## config.mk

```make
export PLATFORM = asap7
export DESIGN_NAME = control_unit_pipelined
export DESIGN_NICKNAME = d
export VERILOG_FILES = /design/src/rtl/control_unit_pipelined.sv
export SDC_FILE = /design/constraint.sdc
export NUM_CORES = 1
export LEC_CHECK = 0
export BUFFER_PORTS_ARGS = -buffer_cell BUFx2_ASAP7_75t_R
export CORE_MARGIN = 1.5
export CORE_UTILIZATION = 53
export CORNER = WC
export CTS_CLUSTER_DIAMETER = 10
export CTS_CLUSTER_SIZE = 20
export DETAILED_ROUTE_END_ITERATION = 8
export PLACE_DENSITY = 0.95
export SYNTH_ARGS = -nofsm -noshare
export SYNTH_HDL_FRONTEND = slang
export SYNTH_SLANG_ARGS = --single-unit
```

## constraint.sdc

```tcl
# times in ps, capacitances in fF
create_clock -name clk -period 880 [get_ports clk]
set_input_delay 44 -clock clk [delete_from_list [all_inputs] [get_ports clk]]
set_output_delay 44 -clock clk [all_outputs]
set_load 10 [all_outputs]
```

## src/rtl/control_unit_pipelined.sv

```systemverilog
// control_unit_pipelined: ID-stage ARM decoder with condition-field evaluation,
// feeding a registered ID/EX control bundle. Handles downstream stall, flush and
// flag-hazard bubbles. Optional saturating performance counters are built when
// the macro CU_PERF_CNT_EN is defined.
module control_unit_pipelined #(
   parameter int unsigned CNT_W    = 16,
   parameter logic [31:0] NOP_WORD = 32'h0000_0000
) (
   input  logic              clk,
   input  logic              rst_n,
   input  logic [31:0]       instruction,
   input  logic              instr_valid,
   input  logic [3:0]        flags_nzcv,
   input  logic              stall,
   input  logic              flush,
   output logic              hazard_stall,
   output logic              ex_valid,
   output logic              ex_cond_pass,
   output logic              ex_reg_write_enable,
   output logic              ex_mem_enable,
   output logic              ex_mem_rw,
   output logic              ex_mem_to_reg_select,
   output logic              ex_alu_source_select,
   output logic              ex_status_bit,
   output logic              ex_pc_source_select,
   output logic              ex_mem_size,
   output logic [3:0]        ex_alu_operation
`ifdef CU_PERF_CNT_EN
   ,
   output logic [CNT_W-1:0]  perf_issued,
   output logic [CNT_W-1:0]  perf_squashed,
   output logic [CNT_W-1:0]  perf_bubbles
`endif
);

   typedef enum logic [1:0] {
      CLS_DP  = 2'b00,
      CLS_MEM = 2'b01,
      CLS_BR  = 2'b10,
      CLS_SYS = 2'b11
   } instr_class_e;

   typedef enum logic [3:0] {
      ALU_ADD = 4'b0000,
      ALU_ADC = 4'b0001,
      ALU_SUB = 4'b0010,
      ALU_SBC = 4'b0011,
      ALU_RSB = 4'b0100,
      ALU_RSC = 4'b0101,
      ALU_AND = 4'b0110,
      ALU_ORR = 4'b0111,
      ALU_EOR = 4'b1000,
      ALU_MOV = 4'b1010,
      ALU_MVN = 4'b1011,
      ALU_BIC = 4'b1100
   } alu_op_e;

   typedef struct packed {
      logic       valid;
      logic       cond_pass;
      logic       reg_write;
      logic       mem_en;
      logic       mem_rw;
      logic       mem_to_reg;
      logic       alu_src;
      logic       status;
      logic       pc_src;
      logic       mem_size;
      logic [3:0] alu_op;
   } ctrl_t;

   // Data-processing opcode (bits 24:21) to ALU operation code
   function automatic alu_op_e dp_alu_map(input logic [3:0] opcode);
      alu_op_e op;
      case (opcode)
         4'h0:    op = ALU_AND;
         4'h1:    op = ALU_EOR;
         4'h2:    op = ALU_SUB;
         4'h3:    op = ALU_RSB;
         4'h4:    op = ALU_ADD;
         4'h5:    op = ALU_ADC;
         4'h6:    op = ALU_SBC;
         4'h7:    op = ALU_RSC;
         4'h8:    op = ALU_AND;   // TST
         4'h9:    op = ALU_EOR;   // TEQ
         4'hA:    op = ALU_SUB;   // CMP
         4'hB:    op = ALU_ADD;   // CMN
         4'hC:    op = ALU_ORR;
         4'hD:    op = ALU_MOV;
         4'hE:    op = ALU_BIC;
         default: op = ALU_MVN;
      endcase
      return op;
   endfunction

   // ARM condition codes; 4'hF is treated as never
   function automatic logic cond_eval(input logic [3:0] cond, input logic [3:0] nzcv);
      logic n, z, c, v, r;
      n = nzcv[3];
      z = nzcv[2];
      c = nzcv[1];
      v = nzcv[0];
      case (cond)
         4'h0:    r = z;
         4'h1:    r = ~z;
         4'h2:    r = c;
         4'h3:    r = ~c;
         4'h4:    r = n;
         4'h5:    r = ~n;
         4'h6:    r = v;
         4'h7:    r = ~v;
         4'h8:    r = c & ~z;
         4'h9:    r = ~c | z;
         4'hA:    r = (n == v);
         4'hB:    r = (n != v);
         4'hC:    r = ~z & (n == v);
         4'hD:    r = z | (n != v);
         4'hE:    r = 1'b1;
         default: r = 1'b0;
      endcase
      return r;
   endfunction

   instr_class_e cls;
   logic         cond_ok;
   logic         is_nop;
   ctrl_t        dec;
   ctrl_t        ex_q;

   assign cls     = instr_class_e'(instruction[27:26]);
   assign cond_ok = cond_eval(instruction[31:28], flags_nzcv);
   assign is_nop  = (instruction == NOP_WORD);

   // Decode the ID-stage instruction into the next EX control bundle
   always_comb begin
      dec           = '0;
      dec.valid     = 1'b1;
      dec.cond_pass = cond_ok;
      case (cls)
         CLS_DP: begin
            dec.reg_write = (instruction[24:23] != 2'b10);
            dec.status    = instruction[20];
            dec.alu_src   = instruction[25];
            dec.alu_op    = dp_alu_map(instruction[24:21]);
         end
         CLS_MEM: begin
            dec.mem_en   = 1'b1;
            dec.alu_src  = ~instruction[25];
            dec.alu_op   = instruction[23] ? ALU_ADD : ALU_SUB;
            dec.mem_size = instruction[22];
            if (instruction[20]) begin
               dec.reg_write  = 1'b1;
               dec.mem_to_reg = 1'b1;
            end else begin
               dec.mem_rw = 1'b1;
            end
         end
         CLS_BR: begin
            dec.pc_src    = 1'b1;
            dec.alu_src   = 1'b1;
            dec.alu_op    = ALU_ADD;
            dec.reg_write = instruction[24];
         end
         default: ;
      endcase
      // NOP overrides decode entirely; a failed condition only kills side effects
      if (is_nop) begin
         dec           = '0;
         dec.valid     = 1'b1;
      end else if (!cond_ok) begin
         dec.cond_pass  = 1'b0;
         dec.reg_write  = 1'b0;
         dec.mem_en     = 1'b0;
         dec.mem_rw     = 1'b0;
         dec.mem_to_reg = 1'b0;
         dec.status     = 1'b0;
         dec.pc_src     = 1'b0;
      end
   end

   assign hazard_stall = instr_valid & ex_q.valid & ex_q.status &
                         (instruction[31:28] != 4'hE) & ~stall & ~flush;

   // ID/EX register: flush > stall > hazard bubble > idle bubble > load
   always_ff @(posedge clk or negedge rst_n) begin
      if (!rst_n) begin
         ex_q <= '0;
      end else if (flush) begin
         ex_q <= '0;
      end else if (stall) begin
         ex_q <= ex_q;
      end else if (hazard_stall || !instr_valid) begin
         ex_q <= '0;
      end else begin
         ex_q <= dec;
      end
   end

   assign ex_valid             = ex_q.valid;
   assign ex_cond_pass         = ex_q.cond_pass;
   assign ex_reg_write_enable  = ex_q.reg_write;
   assign ex_mem_enable        = ex_q.mem_en;
   assign ex_mem_rw            = ex_q.mem_rw;
   assign ex_mem_to_reg_select = ex_q.mem_to_reg;
   assign ex_alu_source_select = ex_q.alu_src;
   assign ex_status_bit        = ex_q.status;
   assign ex_pc_source_select  = ex_q.pc_src;
   assign ex_mem_size          = ex_q.mem_size;
   assign ex_alu_operation     = ex_q.alu_op;

`ifdef CU_PERF_CNT_EN
   logic             load_en;
   logic             inc_issued;
   logic             inc_squashed;
   logic             inc_bubbles;
   logic [CNT_W-1:0] cnt_issued;
   logic [CNT_W-1:0] cnt_squashed;
   logic [CNT_W-1:0] cnt_bubbles;

   assign load_en      = ~flush & ~stall & ~hazard_stall & instr_valid;
   assign inc_issued   = load_en & dec.cond_pass;
   assign inc_squashed = (load_en & ~dec.cond_pass & ~is_nop) | (flush & ex_q.valid);
   assign inc_bubbles  = hazard_stall;

   // Saturating event counters
   always_ff @(posedge clk or negedge rst_n) begin
      if (!rst_n) begin
         cnt_issued   <= '0;
         cnt_squashed <= '0;
         cnt_bubbles  <= '0;
      end else begin
         if (inc_issued && cnt_issued != '1)
            cnt_issued <= cnt_issued + CNT_W'(1);
         if (inc_squashed && cnt_squashed != '1)
            cnt_squashed <= cnt_squashed + CNT_W'(1);
         if (inc_bubbles && cnt_bubbles != '1)
            cnt_bubbles <= cnt_bubbles + CNT_W'(1);
      end
   end

   assign perf_issued   = cnt_issued;
   assign perf_squashed = cnt_squashed;
   assign perf_bubbles  = cnt_bubbles;
`endif

endmodule

```

==> results.toml <==
[cells_and_area]
largest_reg_flops = 4
layout.nets = 244
antenna_cells = 0
layout-drive-gt1-share_pct = 40.6
syn2layout_area_growth_pct = 33.1

[global_route]
grtUsageTotal_pct = 6.76
gr-usage-m3_pct = 13.3
grt_pass1_vias = 1481
grt-busiest-layer = "M2"
m4_usage_pct = 2.92
grt_max_degree = 15
grt_pass1_wl_um = 682
overflow = 0
gr-usage-m2_pct = 13.9

[job]
cap_violations = 0

[synthesis]
avgSynthCellArea_um2 = 0.122
ys.flop_type = "DFFASRHQNx1"
synth_area_um2 = 16.5
synth-async-reset-ratio_pct = 100
synth.distinct_cells = 29
syn_inst = 136
ys_warn_count = 1
seq_area_frac_synth_pct = 32.1
yosys_register_bits = 14

[route]
first_iter_violations = 43
via_per_inst = 6.21
drc = 0
ant_nets = 0
wl_per_cell_um = 1.69
detail_route.first_pass.iterations = 2
vias = 1503
wl_um = 409

[clock_tree]
cts_buffer_depth = 2
cts_resized = 0
cts_tree = "done"
cts.htree.levels = 1
cts_root_buf = "BUFx2"
cts_num_sinks = 14
clkTransAtPathRegs_ps = 37
clock_latency_ps = 61
cts-hold-fix-buffers = 1
post-cts-setup-buffers = 0
numCtsBuffers = 3

[worst_setup_path]
endpoint_kind = "output port"
critPathMaxFanout = 3
slowest_stage = "DFFASRHQNx1"
cp.required_ps = 836
max_stage_delay_ps = 111
reg2reg_slack_ps = 503
critical-path-top-delay-family = "flip-flops"
startpoint_type = "flip-flop"
crit_arrival_ps = 386
path_class = "flip-flop to output port"
worstPathCellList = "OR2x2, AO31x2, OR4x1, INVx1, BUFx2"
crit_buf_inv = 2

[die]
start_util_pct = 55.1
rows = 20
die_area_um2 = 73.7
ios = 56
die_h_um = 8.59
core_um2 = 30.0
chipWidth_um = 8.59

[pwr]
p_per_area_nw_per_um2 = 1450
finalPower_mw = 0.0320
worst_ir_drop_vdd_v = 0.00106
p_leak_nw = 224

[timing]
min_period_over_period_pct = 48.9
final_hold_viol_count = 0
finalSetupTns_ps = 0
relSlewSlack_pct = 37.3
finClkSkew_ps = 4.26
rsz0062_at_grt = "false"
finalMaxSlewViolations = 0
fmax_mhz = 2330
final.min_clock_period_ps = 430
setup_violations = 0
fin_ws_ps = 450
worst_slew_pin_slew_ps = 201

[placed_design]
pre_cts_ws_ps = 479
place_congestion = 0.518
numPortBuffers = 55
hpwl_um = 359

[outcome]
status = "finished, final reports clean"

[hold_path]
hold_path.class = "primary input to asynchronous set/reset pin"
==> logic make-up (layout without fill, tap and decap cells) <==
group	after synthesis	after routing	share of synthesized area (%)
buffers and inverters	37	90	12.3
XOR/XNOR	4	4	3.88
other	1	14	0.264
AO/OA/AOI/OAI	35	35	24.9
flip-flops	14	14	32.1
AND/OR/NAND/NOR	45	45	26.5
==> cells in the mapped netlist (2+ instances only) <==
master,number,area share (%)
AND2x2,3,1.6
OAI22x1,8,7.0
XNOR2x2,3,2.9
OR5x1,3,2.1
OA21x2,7,4.3
AO32x1,4,2.8
AND4x1,4,2.5
AO21x1,8,4.2
NOR2x1,3,1.6
NAND2x1,6,3.2
DFFASRHQNx1,14,32
OR3x1,6,3.2
AND3x1,2,1.1
BUFx3,3,1.6
OR2x2,3,1.6
OAI21x1,5,3.5
OR4x1,12,7.4
BUFx2,2,0.88
INVx1,30,7.9
==> placed cells by master (no fill, tap or decap), types with 2 or more instances in the layout <==
cell type | Yosys | layout
BUFx2 | 2 | 59
INVx1 | 30 | 30
DFFASRHQNx1 | 14 | 14
TIEHIx1 | 1 | 14
OR4x1 | 12 | 12
AO21x1 | 8 | 8
OAI22x1 | 8 | 8
OA21x2 | 7 | 7
NAND2x1 | 6 | 6
OR3x1 | 6 | 6
OAI21x1 | 5 | 5
AND4x1 | 4 | 4
AO32x1 | 4 | 4
AND2x2 | 3 | 3
OR2x2 | 3 | 3
XNOR2x2 | 3 | 3
NOR2x1 | 3 | 3
OR5x1 | 3 | 3
AND3x1 | 2 | 2
==> power breakdown <==
group / leakage [nW] / switching [mW] / total (mW) / internal [mW]
clock: 6.13 / 0.00444 / 0.0101 / 0.00570
sequential: 25.9 / 0.000213 / 0.00914 / 0.00890
combinational: 192 / 0.00724 / 0.0127 / 0.00531
==> layout make-up <==
| class | instances | area [um2] |
|---|---|---|
| timing repair buffer | 56 | 4.08 |
| clock buffer | 4 | 0.394 |
| tap | 40 | 1.17 |
| inverter | 30 | 1.31 |
| sequential | 14 | 5.31 |
| fill | 150 | 8.00 |
| multi-input combinational | 84 | 9.16 |
| tie | 14 | 0.612 |
==> stage by stage <==
stage	utilization, %	instance area, um2	instances	hold slack [ps]
finish	73.3	22.0	242	5.88
global route	73.3	22.0	242	8.08
CTS	73.3	22.0	242	5.54
detailed placement	71.8	21.6	237	59.5
global placement	71.8	21.6	237	58.3
floorplan	-	17.1	149	15.8
==> final timing paths <==
check	cells past startpoint	to	from
min in group clk	3	ex_mem_rw	instruction[20]
max in group asynchronous	2	ex_alu_operation[1]	rst_n
worst max register to register	6	ex_alu_operation[2]	ex_status_bit
worst min register to register	1	ex_reg_write_enable	ex_reg_write_enable
worst min-delay path	2	ex_mem_rw	rst_n
worst max-delay path	5	hazard_stall	ex_status_bit
==> routing by layer <==
metal / vias up / wire length (um)
M1: 595 / -
M2: 754 / 138
M3: 134 / 193
M4: 20 / 57
M5: 0 / 19
M6: 0 / 0
M7: - / 0
Power figures use the tool's default switching activity.
